## src/rtl/multicycle_ctrl.sv

```systemverilog
// Multi-cycle RV32I sequencer: walks each instruction through IF/ID/EX/MEM/WB and
// decodes per-state datapath strobes from the current state and the latched instruction fields.
module multicycle_ctrl #(
    parameter int I_LAT = 1,
    parameter int D_LAT = 1
) (
    input  logic        CLK,
    input  logic        RSTn,
    input  logic [6:0]  OPCODE,
    input  logic [2:0]  FUNCT3,
    input  logic        BR_TAKEN,
    input  logic        HALT,
    output logic        IR_WE,
    output logic        PC_WE,
    output logic [1:0]  PC_SRC,
    output logic        RF_WE,
    output logic [1:0]  WB_SEL,
    output logic        D_MEM_WEN,
    output logic [3:0]  D_MEM_BE,
    output logic [2:0]  STATE,
    output logic        RETIRE,
    output logic        ILLEGAL,
    output logic [31:0] NUM_INST
);

    typedef enum logic [2:0] {
        S_IF     = 3'd0,
        S_ID     = 3'd1,
        S_EX     = 3'd2,
        S_MEM    = 3'd3,
        S_WB     = 3'd4,
        S_HALTED = 3'd5
    } state_t;

    localparam logic [6:0] OP_LUI    = 7'b0110111;
    localparam logic [6:0] OP_AUIPC  = 7'b0010111;
    localparam logic [6:0] OP_JAL    = 7'b1101111;
    localparam logic [6:0] OP_JALR   = 7'b1100111;
    localparam logic [6:0] OP_BRANCH = 7'b1100011;
    localparam logic [6:0] OP_LOAD   = 7'b0000011;
    localparam logic [6:0] OP_STORE  = 7'b0100011;
    localparam logic [6:0] OP_IMM    = 7'b0010011;
    localparam logic [6:0] OP_OP     = 7'b0110011;

    localparam logic [3:0] I_LAST = 4'(I_LAT - 1);
    localparam logic [3:0] D_LAST = 4'(D_LAT - 1);

    state_t      state_reg;
    logic [3:0]  cnt_reg;
    logic [6:0]  op_reg;
    logic [2:0]  f3_reg;
    logic [31:0] num_reg;

    logic        opcode_legal;
    logic        if_last;
    logic        mem_last;
    logic [3:0]  store_be;

    assign if_last  = (cnt_reg == I_LAST);
    assign mem_last = (cnt_reg == D_LAST);
    assign STATE    = state_reg;
    assign NUM_INST = num_reg;

    // Legality is judged on the live opcode because the latch only captures it at the end of ID.
    always_comb begin
        opcode_legal = 1'b0;
        case (OPCODE)
            OP_LUI, OP_AUIPC, OP_JAL, OP_JALR, OP_BRANCH,
            OP_LOAD, OP_STORE, OP_IMM, OP_OP: opcode_legal = 1'b1;
            default:                          opcode_legal = 1'b0;
        endcase
    end

    always_comb begin
        store_be = 4'b0000;
        case (f3_reg)
            3'b000:  store_be = 4'b0001;
            3'b001:  store_be = 4'b0011;
            3'b010:  store_be = 4'b1111;
            default: store_be = 4'b0000;
        endcase
    end

    always_comb begin
        IR_WE     = 1'b0;
        PC_WE     = 1'b0;
        PC_SRC    = 2'd0;
        RF_WE     = 1'b0;
        WB_SEL    = 2'd0;
        D_MEM_WEN = 1'b1;
        D_MEM_BE  = 4'b0000;
        RETIRE    = 1'b0;
        ILLEGAL   = 1'b0;
        case (state_reg)
            S_IF: IR_WE = if_last;
            S_ID: begin
                // HALT wins over an illegal opcode, so no ILLEGAL pulse in that case.
                if (!HALT && !opcode_legal) begin
                    ILLEGAL = 1'b1;
                    PC_WE   = 1'b1;
                    RETIRE  = 1'b1;
                end
            end
            S_EX: begin
                if (op_reg == OP_BRANCH) begin
                    PC_WE  = 1'b1;
                    PC_SRC = BR_TAKEN ? 2'd1 : 2'd0;
                    RETIRE = 1'b1;
                end
            end
            S_MEM: begin
                if (op_reg == OP_STORE) begin
                    D_MEM_WEN = 1'b0;
                    D_MEM_BE  = store_be;
                    if (mem_last) begin
                        PC_WE  = 1'b1;
                        RETIRE = 1'b1;
                    end
                end
            end
            S_WB: begin
                RF_WE  = 1'b1;
                PC_WE  = 1'b1;
                RETIRE = 1'b1;
                case (op_reg)
                    OP_LOAD:          WB_SEL = 2'd1;
                    OP_JAL, OP_JALR:  WB_SEL = 2'd2;
                    OP_LUI:           WB_SEL = 2'd3;
                    default:          WB_SEL = 2'd0;
                endcase
                case (op_reg)
                    OP_JAL:  PC_SRC = 2'd1;
                    OP_JALR: PC_SRC = 2'd2;
                    default: PC_SRC = 2'd0;
                endcase
            end
            default: ;
        endcase
    end

    always_ff @(posedge CLK) begin
        if (!RSTn) begin
            state_reg <= S_IF;
            cnt_reg   <= 4'd0;
            op_reg    <= 7'd0;
            f3_reg    <= 3'd0;
            num_reg   <= 32'd0;
        end else begin
            if (RETIRE) begin
                num_reg <= num_reg + 32'd1;
            end
            case (state_reg)
                S_IF: begin
                    if (if_last) begin
                        cnt_reg   <= 4'd0;
                        state_reg <= S_ID;
                    end else begin
                        cnt_reg <= cnt_reg + 4'd1;
                    end
                end
                S_ID: begin
                    op_reg <= OPCODE;
                    f3_reg <= FUNCT3;
                    if (HALT) begin
                        state_reg <= S_HALTED;
                    end else if (!opcode_legal) begin
                        state_reg <= S_IF;
                    end else begin
                        state_reg <= S_EX;
                    end
                end
                S_EX: begin
                    case (op_reg)
                        OP_BRANCH:         state_reg <= S_IF;
                        OP_LOAD, OP_STORE: state_reg <= S_MEM;
                        default:           state_reg <= S_WB;
                    endcase
                end
                S_MEM: begin
                    if (mem_last) begin
                        cnt_reg   <= 4'd0;
                        state_reg <= (op_reg == OP_STORE) ? S_IF : S_WB;
                    end else begin
                        cnt_reg <= cnt_reg + 4'd1;
                    end
                end
                S_WB:     state_reg <= S_IF;
                S_HALTED: state_reg <= S_HALTED;
                default:  state_reg <= S_IF;
            endcase
        end
    end

endmodule

```

## config.mk

```make
export PLATFORM = ihp-sg13g2
export DESIGN_NAME = multicycle_ctrl
export DESIGN_NICKNAME = d
export VERILOG_FILES = /design/src/rtl/multicycle_ctrl.sv
export SDC_FILE = /design/constraint.sdc
export NUM_CORES = 1
export LEC_CHECK = 0
export ABC_AREA = 1
export BUFFER_PORTS_ARGS = -buffer_cell sg13g2_buf_2
export CAP_MARGIN = 20
export CORE_MARGIN = 20
export CORE_UTILIZATION = 35
export DETAILED_ROUTE_END_ITERATION = 12
export PLACE_DENSITY = 0.53
export SKIP_CTS_REPAIR_TIMING = 1
export SLEW_MARGIN = 20
export SYNTH_ARGS = -nofsm -noshare
export SYNTH_HDL_FRONTEND = slang
export SYNTH_SLANG_ARGS = --single-unit
```

## constraint.sdc

```tcl
create_clock -name CLK -period 4.1 [get_ports CLK]
set_clock_uncertainty 0.2 [all_clocks]
set_input_delay 0.41 -clock CLK [delete_from_list [all_inputs] [get_ports CLK]]
set_output_delay 0.41 -clock CLK [all_outputs]
set_load 0.01 [all_outputs]
```

# --- Word-level counts from Yosys, hierarchy flattened ---
# Cells that the tools add are included.
totals:
  out_inout_bits: 49
  word_cells: 70
  regBits: 49
  in_bits: 14
op_classes:
  n_mux: 28
  reduce_logical: 11
  addsub: 2
  n_eq_ne: 24
ops:
  columns: ["op", "n"]
  rows:
  - ["$eq 7x7->1 const B", 6]
  - ["$eq 7x6->1 const B", 5]
  - ["$add 32x1->32 const B", 1]
  - ["$pmux 3 s5", 1]
  - ["$eq 7x2->1 const B", 2]
  - ["$eq 7x5->1 const B", 2]
  - ["$mux 1", 12]
  - ["$mux 3", 4]
  - ["$mux 4", 3]
  - ["$pmux 4 s3", 1]
  - ["$eq 3x2->1 const B", 3]
  - ["$reduce_or 9->1", 1]
  - ["$pmux 2 s2", 2]
  - ["$eq 3x1->1 const B", 2]
  - ["$eq 3x3->1 const B", 2]
  - ["$logic_not 3->1", 2]
  - ["$pmux 2 s3", 1]
  - ["$pmux 3 s2", 1]
  - ["$reduce_or 2->1", 3]
  - ["$add 4x1->4 const B", 1]
  - ["$logic_not 4->1", 1]
  - ["$mux 2", 2]
  - ["$ne 2x2->1 const B", 2]
  - ["$pmux 1 s4", 1]
  - ["other kinds (3)", 4]

# --- Logic depth before layout (Yosys ltp) ---
# Gate-level depths: netlist (run 1).
logic_depth:
  word_depth: 7
  ltp_mapped: 17
  ltp_nobuf: 17

# --- Worst setup path before layout (run 1) ---
# OpenSTA, ideal clock, no wires.
synth_path:
  kind: "input to register"
  start: "input port OPCODE[4]"
  end: "register num_reg[23], in the netlist NUM_INST[23]"
  t_arrival_ns: 1.484
  t_required_ns: 3.781
  stages: 16
  path_buffers: 0
  setup_ns: 0.119
  setup_slack_ns: 2.297
  cell_sequence: "inv_1 > nand2_1 > nand2_1 > nand2_1 > nand2_1 > nand2_1 > nand3_1 > nor2b_2 > inv_4 > nand2b_2 > nor2b_2 > nand4_1 > nor3_2 > nand3_1 > nand2_1 > nor2_1"
synth_via:
  elab_chain_len: 7
  word_cells_on_any_way: 15
  cone_classes: "eq/ne: 9; mux: 3; reduce/logical: 3"
synth_rtl:
  columns: ["element", "line_no", "rtl"]
  rows:
  - ["start, declared", "9", "input logic [6:0] OPCODE,"]
  - ["$eq 7x6->1 (tied with other cells)", "67", "case (OPCODE)"]
  - ["$reduce_or 9->1 (*)", "67", null]
  - ["$mux 1 (*)", "67", null]
  - ["$logic_not 1->1 (*)", null, null]
  - ["$logic_and 1x1->1 (*)", "98", "if (!HALT && !opcode_legal) begin"]
  - ["$mux 1 (*)", null, null]
  - ["$pmux 1 s4 (*)", null, null]
  - ["net PC_WE", "14", "output logic PC_WE,"]
  - ["end signal, assigned", "150", "num_reg <= num_reg + 32'd1;"]
  - ["end, declared", "52", "logic [31:0] num_reg;"]
# The timed path passes the listed nets; every way through them passes the cells marked *.
# A chain may end at the register's enable or synchronous reset.

# --- Worst setup path in the final report (run 1) ---
layout_path:
  start: "register state_reg[0], in the netlist STATE[0]"
  end: "register num_reg[31], in the netlist NUM_INST[31]"
layout_via:
  elab_chain_len: 2
  word_cells_on_any_way: 5
  cone_classes: "eq/ne: 4; mux: 1"
layout_rtl:
  columns: ["element", "line_no", "rtl"]
  rows:
  - ["start, declared", "48", "state_t state_reg;"]
  - ["start signal, assigned", "182", "state_reg <= (op_reg == OP_STORE) ? S_IF : S_WB;"]
  - ["$eq 3x3->1 (tied with other cells)", "94", "case (state_reg)"]
  - ["$pmux 1 s4 (*)", "94", null]
# Every way passes the cells marked *; elsewhere a longest branch is shown, timed or not.

==> impl_metrics.yaml, run 1 <==
outcome:
  outcome: "finished, final reports clean"
sta:
  timing.hold.ws_ps: 96.4
  hold_violations: 0
  final-setup-viol-count: 0
  fin_crit_sh_pct: 50.8
  finalWorstSetupSlack_ps: 2020
  worst_slew_pin_slew_ps: 279
  clock.fmax_ghz: 0.480
  slew_headroom_pct: 88.9
  final_max_slew_viol_count: 0
  rsz0062_at_grt: "no"
  fanout_violations: 0
  fin_setup_tns_ps: 0
  period_minus_slack_ps: 2080
pwr:
  p_total_w: 0.00112
  p_leak_nw: 441
  swShare_pct: 22.4
  comb_power_share_pct: 16.3
  powerDensity_mw_per_mm2: 199
  power_frac_clock_pct: 17.6
  p_int_w: 0.000870
  pwr-share-seq_pct: 66.1
  vdd_drop_max_mv: 2.09
  p_switching_w: 0.000251
layout:
  antennaDiodeCount: 0
  largest_reg_flops: 32
  utilization_pct: 45.2
  nets: 449
  nFillCells: 804
  drive_above_1_share_pct: 19.1
  syn_to_final_growth_pct: 23.3
drt:
  route.detailed.drc: 0
  drt_first_iter_violations: 60
  wl_per_cell_um: 20.0
  viasPerCell: 4.98
  vias: 2189
  wirelength_um: 8810
  ant_nets: 0
  drtPass1Iterations: 4
clock_network:
  cts_tree: "built"
  cts.path.max_buffers: 2
  cts_buffers: 9
  clk_pin_slew_ps: 50
  clock_latency_ps: 240
  htreeDepth: 3
  root_buffer: "buf_4"
  cts_sinks: 49
synthesis:
  synth-seq-cells: 49
  synth_top_area_share_pct: 52.6
  syn_avg_cell_area_sq_um: 14.5
  synth.distinct_cells: 24
  ys_warn_count: 1
  synthesis.area_sq_mm: 0.00457
  synth.area.top_cells: "dfrbpq_1 53%, nor3_1 7.4%, nor2_1 6.8%"
  synth_area_leader_cell: "dfrbpq_1"
  synth_seq_area_share_pct: 52.6
  syn_inst: 315
  synth_top_flop_cell: "dfrbpq_1"
global_route:
  grt_max_degree: 9
  grt_overflow: 0
  grt_usage_pct: 5.14
  grt_pass1_wl_um: 13900
  grt_pass1_vias: 2319
  antenna_found_initial: 0
floorplanning:
  num_rows: 29
  die_w_um: 154
  start_util_pct: 36.6
  coreArea_sq_mm: 0.0125
  die_area_sq_mm: 0.0238
  ioPinCount: 63
  fp.dieH_um: 154
  num_tap_cells: 0
setup_path:
  criticalPathCategory: "reg -> reg"
  critical_path.startpoint_type: "register"
  worstPathArrival_ps: 2000
  cp-end-kind: "register"
  critical_path_required_ps: 4020
  cp_max_fo: 7
  ff2ff_path_depth: 13
worst_hold_path:
  hp-class: "reg -> reg"
  hold_path_depth: 2
place:
  post-place-ws_ps: 1980
  place_congestion: 0.531
  portBuffers: 62
  dp_hpwl_um: 7170
run:
  cap_viol_max_count: 0
-- per-stage QoR --
step           std cells  area [sq um]
4_1_cts              440          5630
5_1_grt              440          5630
6_report             440          5630
3_3_place_gp         424          5460
2_1_floorplan        363          4920
3_5_place_dp         424          5460
-- worst max-delay path: stages (launching register included) --
cell and delay, ps:
dfrbpq_1 220, inv_1 70, nor2_1 90, nand2_1 190
nor2_1 130, nand2_1 90, nand3_1 60, nor2b_2 80
nor3_2 140, nand4_1 210, nor3_2 200, nand3_1 130
nand2b_1 60, nor2b_1 90
-- synthesized netlist by cell type (5+ instances only) --
master,number
dfrbpq_1,49
nor2_1,43
o21ai_1,15
nand3_1,14
nand2_1,41
nor3_1,37
nand4_1,5
nor2b_1,10
nor3_2,6
buf_1,8
inv_1,48
a21oi_1,21
-- cell families (layout without fill, tap and decap cells) --
group	after synthesis	after routing	synth area share [%]
other	1	49	0.159
AND/OR/NAND/NOR	169	169	32.0
buffers and inverters	59	136	7.79
flip-flops	49	49	52.6
AO/OA/AOI/OAI	37	37	7.47
-- routing by layer --
| layer | global-route usage [%] | routed length, um | up-vias |
|---|---|---|---|
| Metal1 | - | - | 1252 |
| Metal2 | 12.5 | 4680 | 925 |
| Metal3 | 8.54 | 4110 | 12 |
| Metal4 | 0 | 23 | 0 |
| Metal5 | 0 | 0 | - |
-- cell usage in the layout (no fill, tap or decap), drive strengths merged --
master,n
a21oi,21
a221oi,1
and2,3
and3,1
buf,79
dfrbpq,49
inv,57
nand2,41
nand2b,3
nand3,14
nand4,5
nor2,44
nor2b,12
nor3,43
nor4,2
o21ai,15
or4,1
tiehi,49
-- power by group through the flow --
stage	Sequential [W]	Clock (W)	Combinational (W)
6_report	0.000741	0.000197	0.000183
5_1_grt	0.000745	0.000222	0.000208
4_1_cts	0.000742	0.000207	0.000187
3_5_place_dp	0.000752	0	0.000186
3_3_place_gp	0.000751	0	0.000185
2_1_floorplan	0.000749	0	0.000123
-- final timing paths --
check,from,endpoint,slack [ps]
hold / removal,f3_reg[2],f3_reg[2],100
setup / recovery,STATE[0],NUM_INST[31],2020
setup reg to reg,STATE[0],NUM_INST[31],2020
hold reg to reg,f3_reg[2],f3_reg[2],100
-- final cells by class --
cell class,count,area [sq um],share of cell area [%]
Sequential cell,49,2400,42.6
Timing Repair Buffer,70,621,11.0
Inverter,50,283,5.03
Clock buffer,9,131,2.32
Tie cell,49,356,6.31
Clock inverter,7,38.1,0.677
Multi-Input combinational cell,206,1800,32.0
No activity file was read; power rests on OpenSTA's default activity.
==> inputs of run 2 (changes only) <==
PLACE_DENSITY = 0.55   (was 0.53)
clock period = 1.8 ns   (was 4.1 ns; I/O delays follow)
==> run 2 against run 1 <==
  * Via count up 8.6%
  * Wire length up 8.6%
  * Largest power group unchanged
  * The run now ends with setup timing unresolved
  * Count of clock-buffer cells in the layout unchanged
  * Setup slack worse by 2100 ps
  * Largest cell class unchanged
==> impl_metrics.yaml, run 2 (same netlist as run 1, synthesis figures left out) <==
pwr:
  powerDensity_mw_per_mm2: 415
  p_leak_nw: 406
  pwr-share-seq_pct: 64.1
  p_switching_w: 0.000597
  swShare_pct: 22.7
  p_int_w: 0.00204
  p_total_w: 0.00263
  power_frac_clock_pct: 16.9
  comb_power_share_pct: 19.0
  vdd_drop_max_mv: 7.16
drt:
  wl_per_cell_um: 19.5
  vias: 2378
  drtPass1Iterations: 4
  wirelength_um: 9570
  ant_nets: 0
  drt_first_iter_violations: 51
  viasPerCell: 4.85
  route.detailed.drc: 0
place:
  portBuffers: 62
  dp_hpwl_um: 7560
  post-place-ws_ps: 5.26
  place_congestion: 0.525
layout:
  drive_above_1_share_pct: 27.1
  nFillCells: 773
  antennaDiodeCount: 0
  largest_reg_flops: 32
  layout_common_cells: "68 x buf_2, 50 x inv_1, 49 x tiehi"
  nets: 499
  syn_to_final_growth_pct: 38.8
  layout_commonest_cell: "buf_2"
floorplanning:
  num_rows: 29
  die_area_sq_mm: 0.0238
  coreArea_sq_mm: 0.0125
  die_w_um: 154
  num_tap_cells: 0
  start_util_pct: 36.6
  fp.dieH_um: 154
  ioPinCount: 63
clock_network:
  root_buffer: "buf_4"
  clock_latency_ps: 230
  cts_tree: "built"
  cts.path.max_buffers: 2
  clk_pin_slew_ps: 50
  htreeDepth: 3
  cts_buffers: 9
  cts_sinks: 49
sta:
  finalWorstSetupSlack_ps: -59.7
  final_max_slew_viol_count: 0
  final-setup-viol-count: 5
  fin_setup_tns_ps: -121
  worst_slew_pin_slew_ps: 206
  hold_violations: 0
  fin_crit_sh_pct: 103
  slew_headroom_pct: 91.8
  period_minus_slack_ps: 1860
  fanout_violations: 0
  rsz0062_at_grt: "yes"
  clock.fmax_ghz: 0.538
setup_path:
  cp_max_fo: 3
  cp-end-kind: "register"
  worstPathArrival_ps: 1780
  criticalPathCategory: "reg -> reg"
  critical_path_required_ps: 1720
  critical_path.startpoint_type: "register"
  rrSetupSlack_ps: -60
outcome:
  failed_checks: "setup timing"
  outcome: "complete, but fails checks"
global_route:
  grt_usage_pct: 5.42
  antenna_found_initial: 0
  grt_max_degree: 9
  grt_overflow: 0
  grt_pass1_wl_um: 14600
  grt_pass1_vias: 2404
run:
  cap_viol_max_count: 0
worst_hold_path:
  hp-class: "in -> reg"
run 2: cell type report:
| cell class | count | area (sq um) | share of cell area, % |
|---|---|---|---|
| multi-input cells | 206 | 1970 | 31.1 |
| clock inverters | 7 | 38.1 | 0.601 |
| flip-flops and latches | 49 | 2400 | 37.9 |
| clock buffers | 9 | 131 | 2.06 |
| repair buffers | 120 | 1130 | 17.9 |
| tie cells | 49 | 356 | 5.61 |
| inverters | 50 | 307 | 4.84 |
run 2: metal layers:
metal	global-route usage [%]	up-vias	wire, um
Metal2	13.4	997	5300
Metal5	0	-	0
Metal4	0	0	107
Metal1	-	1355	-
Metal3	8.76	26	4160
run 2: path summary, 6_finish.rpt:
kind                                start      endpoint  cells past startpoint
worst max-delay path            op_reg[3]  NUM_INST[31]                     13
worst min-delay path                 HALT      STATE[1]                      5
worst max register to register  op_reg[3]  NUM_INST[31]                     13
worst min register to register  op_reg[3]     op_reg[3]                      2
run 2: stage by stage:
| step | hold slack [ps] | utilization (%) | cell area, sq um | cells |
|---|---|---|---|---|
| 6_report | 95.2 | 50.8 | 6340 | 490 |
| 5_1_grt | 99.4 | 50.8 | 6340 | 490 |
| 4_1_cts | -57.4 | 46.6 | 5810 | 465 |
| 3_5_place_dp | 95.9 | 45.3 | 5640 | 449 |
| 3_3_place_gp | 92.9 | 45.3 | 5640 | 449 |
| 2_1_floorplan | 69.8 | - | 4920 | 363 |
run 2: power groups by stage:
stage,sequential [W],clock (W),combinational [W]
2_1_floorplan,0.00171,0,0.000280
4_1_cts,0.00169,0.000467,0.000467
6_report,0.00169,0.000445,0.000499
3_3_place_gp,0.00171,0,0.000465
5_1_grt,0.00170,0.000506,0.000561
3_5_place_dp,0.00171,0,0.000465
run 2: critical path: stages (launching register included):
cell and delay, ps:
dfrbpq_2 200, inv_4 30, nand3_1 150, nor2_2 120, nand3_1 110, nand3_1 70
nor2b_2 60, nor3_2 140, nand4_1 200, nor3_2 130, buf_2 110, nand3_1 90
nand2b_1 60, nor2b_1 90
==> inputs of run 3 (changes only) <==
ABC_AREA = default   (was 1)
PLACE_DENSITY = 0.54   (was 0.55)
TNS_END_PERCENT = 10   (was default)
==> run 3 against run 2 <==
  * Setup slack better by 180 ps
  * Register-to-register slack better by 180 ps
  * Flip-flop and latch count unchanged
  * Final area up 2.9%
  * The run now ends clean
  * Total power down 18%
  * Combinational power down 59%
  * Final cell count down 0.41%
  * Largest cell class is now multi-input combinational cells
==> impl_metrics.yaml, run 3 <==
sta:
  final-setup-viol-count: 0
  period_minus_slack_ps: 1680
  fanout_violations: 0
  hold_violations: 0
  clock.fmax_ghz: 0.596
  worst_slew_pin_slew_ps: 318
  final_max_slew_viol_count: 0
  fin_setup_tns_ps: 0
  slew_headroom_pct: 87.3
  fin_crit_sh_pct: 93.2
floorplanning:
  die_w_um: 160
  start_util_pct: 36.1
  coreArea_sq_mm: 0.0141
  fp.dieH_um: 160
  num_tap_cells: 0
  die_area_sq_mm: 0.0258
  num_rows: 31
  ioPinCount: 63
global_route:
  grtUsagemetal2_pct: 14.3
  antenna_found_initial: 0
  grt_pass1_vias: 2680
  grtUsagemetal4_pct: 0.0352
  grt_usage_pct: 5.54
  grt_max_degree: 9
  top_usage_layer: "Metal2"
  grt_pass1_wl_um: 16600
  gr-usage-metal3_pct: 8.52
  grt_overflow: 0
synthesis:
  synth_area_leader_cell: "dfrbpq_1"
  synth.most_common_cell: "dfrbpq_1"
  synthesis.area_sq_mm: 0.00508
  syn_avg_cell_area_sq_um: 15.6
  synth_seq_area_share_pct: 47.3
  synth.distinct_cells: 32
  synth_top_area_share_pct: 47.3
  synth-seq-cells: 49
  synth.area.top_cells: "dfrbpq_1 47%, a21oi_1 8.2%, o21ai_1 8.0%"
  ys_top_cells_by_count: "49 x dfrbpq_1, 46 x a21oi_1, 45 x o21ai_1"
  synth_top_flop_cell: "dfrbpq_1"
  ys_warn_count: 1
  syn_inst: 326
drt:
  viasPerCell: 5.43
  vias: 2652
  drtPass1Iterations: 4
  route.detailed.drc: 0
  drt_first_iter_violations: 119
  wirelength_um: 10500
  ant_nets: 0
  wl_per_cell_um: 21.5
clock_network:
  root_buffer: "buf_4"
  clock_latency_ps: 230
  cts_buffers: 9
  cts.path.max_buffers: 2
  clk_pin_slew_ps: 50
  cts_sinks: 49
  htreeDepth: 3
  cts_tree: "built"
layout:
  final-instance-count-excl-fill: 488
  layout_commonest_cell: "buf_2"
  multi_input_comb_area_sq_mm: 0.00243
  syn_to_final_growth_pct: 28.3
  largest_reg_flops: 32
  seq_area_sq_mm: 0.00240
  drive_above_1_share_pct: 16.6
  layout_common_cells: "64 x buf_2, 49 x dfrbpq_1, 49 x tiehi"
  nets: 497
  antennaDiodeCount: 0
  fin_area_sq_mm: 0.00652
  nFillCells: 905
outcome:
  outcome: "finished, final reports clean"
worst_hold_path:
  hp-class: "in -> reg"
  min_from: "HALT"
  holdPathEnd: "STATE[0]"
  hold_path_depth: 3
place:
  place_area_sq_mm: 0.00611
  place_congestion: 0.504
  portBuffers: 62
  dp.cells: 457
  dp_hpwl_um: 8140
setup_path:
  cp-end-kind: "register"
  critical_path.startpoint_type: "register"
  worstPathArrival_ps: 1580
  max_stage_delay_ps: 200
  criticalPathCategory: "reg -> reg"
  cp_top_family: "simple AND/OR/NAND/NOR gates"
  ff2ff_path_depth: 10
  r2r-start: "op_reg[6]"
  r2r_end: "NUM_INST[23]"
  rrSetupSlack_ps: 120
  cp_max_fo: 8
  slowest_stage: "and4_1"
  worstPathCellList: "or2_1 -> nor4_2 -> and4_1 -> a221oi_1 -> buf_2 -> buf_8 -> buf_4 -> buf_1 -> or3_1 -> a21oi_1"
  worstPathBufferInverterCount: 4
  critical_path_required_ps: 1700
run:
  cap_viol_max_count: 0
pwr:
  vdd_drop_max_mv: 5.43
  powerDensity_mw_per_mm2: 331
  p_leak_nw: 487
  p_total_w: 0.00216
## run 3: cell types whose count changed in the layout (fill, tap and decap cells not counted), moves of 13 or more
cell	previous run	this run
nor3_1	27	4
or3_1	0	30
nor2_1	31	16
nor2_2	13	0
a21oi_1	17	46
nor3_2	16	2
o21ai_1	15	45
inv_1	50	19
## run 3: metal layers
metal   vias up  wire (um)
Metal3       24       4310
Metal2     1151       6040
Metal5        -          0
Metal4        0        122
Metal1     1477          -
## run 3: layout make-up
class                      instances  area share [%]
clock buffer                       9            2.00
clock inverter                     7           0.584
inverter                          12            1.00
multi-input combinational        244            37.2
sequential                        49            36.8
tie                               49            5.46
timing repair buffer             118            16.9
## run 3: kinds of logic after synthesis
logic type                Yosys count  synth area share, %
and+or+nand+nor                   143                 28.3
AOI/OAI and AO/OA                  94                 17.0
DFF                                49                 47.3
buffers and inverters              32                 5.11
xor gates and xnor gates            4                 1.14
muxes                               3                 1.07
other                               1                0.143
## run 3: metrics by stage
stage	setup slack [ps]	hold slack [ps]	utilization (%)
global route	-0.0897	32.0	46.4
CTS	-21.6	-97.6	44.7
detailed placement	-63.7	115	43.5
global placement	61.9	106	43.4
finish	122	30.4	46.4
floorplan	275	66.5	-
## run 3: how the worst max path moves through the flow
stage | start | to | slack [ps] | cells past startpoint
CTS | op_reg[0] | NUM_INST[23] | -20 | 10
global route | op_reg[6] | NUM_INST[23] | -0.09 | 10
global placement | OPCODE[2] | NUM_INST[8] | 60 | 9
finish | op_reg[6] | NUM_INST[23] | 120 | 10
floorplan | NUM_INST[10] | NUM_INST[26] | 280 | 8
detailed placement | OPCODE[2] | NUM_INST[23] | -60 | 11
## run 3: worst reg2reg max path, stage by stage, from the launching register on
cell      delay (ps)
dfrbpq_1         180
or2_1            130
nor4_2           160
and4_1           200
a221oi_1         110
buf_2            120
buf_8             80
buf_4             90
buf_1             80
or3_1            140
a21oi_1           70
## run 3: power breakdown
group	switching, W	internal (W)
clock	0.000250	0.000196
sequential	0.0000125	0.00150
combinational	0.000119	0.0000850
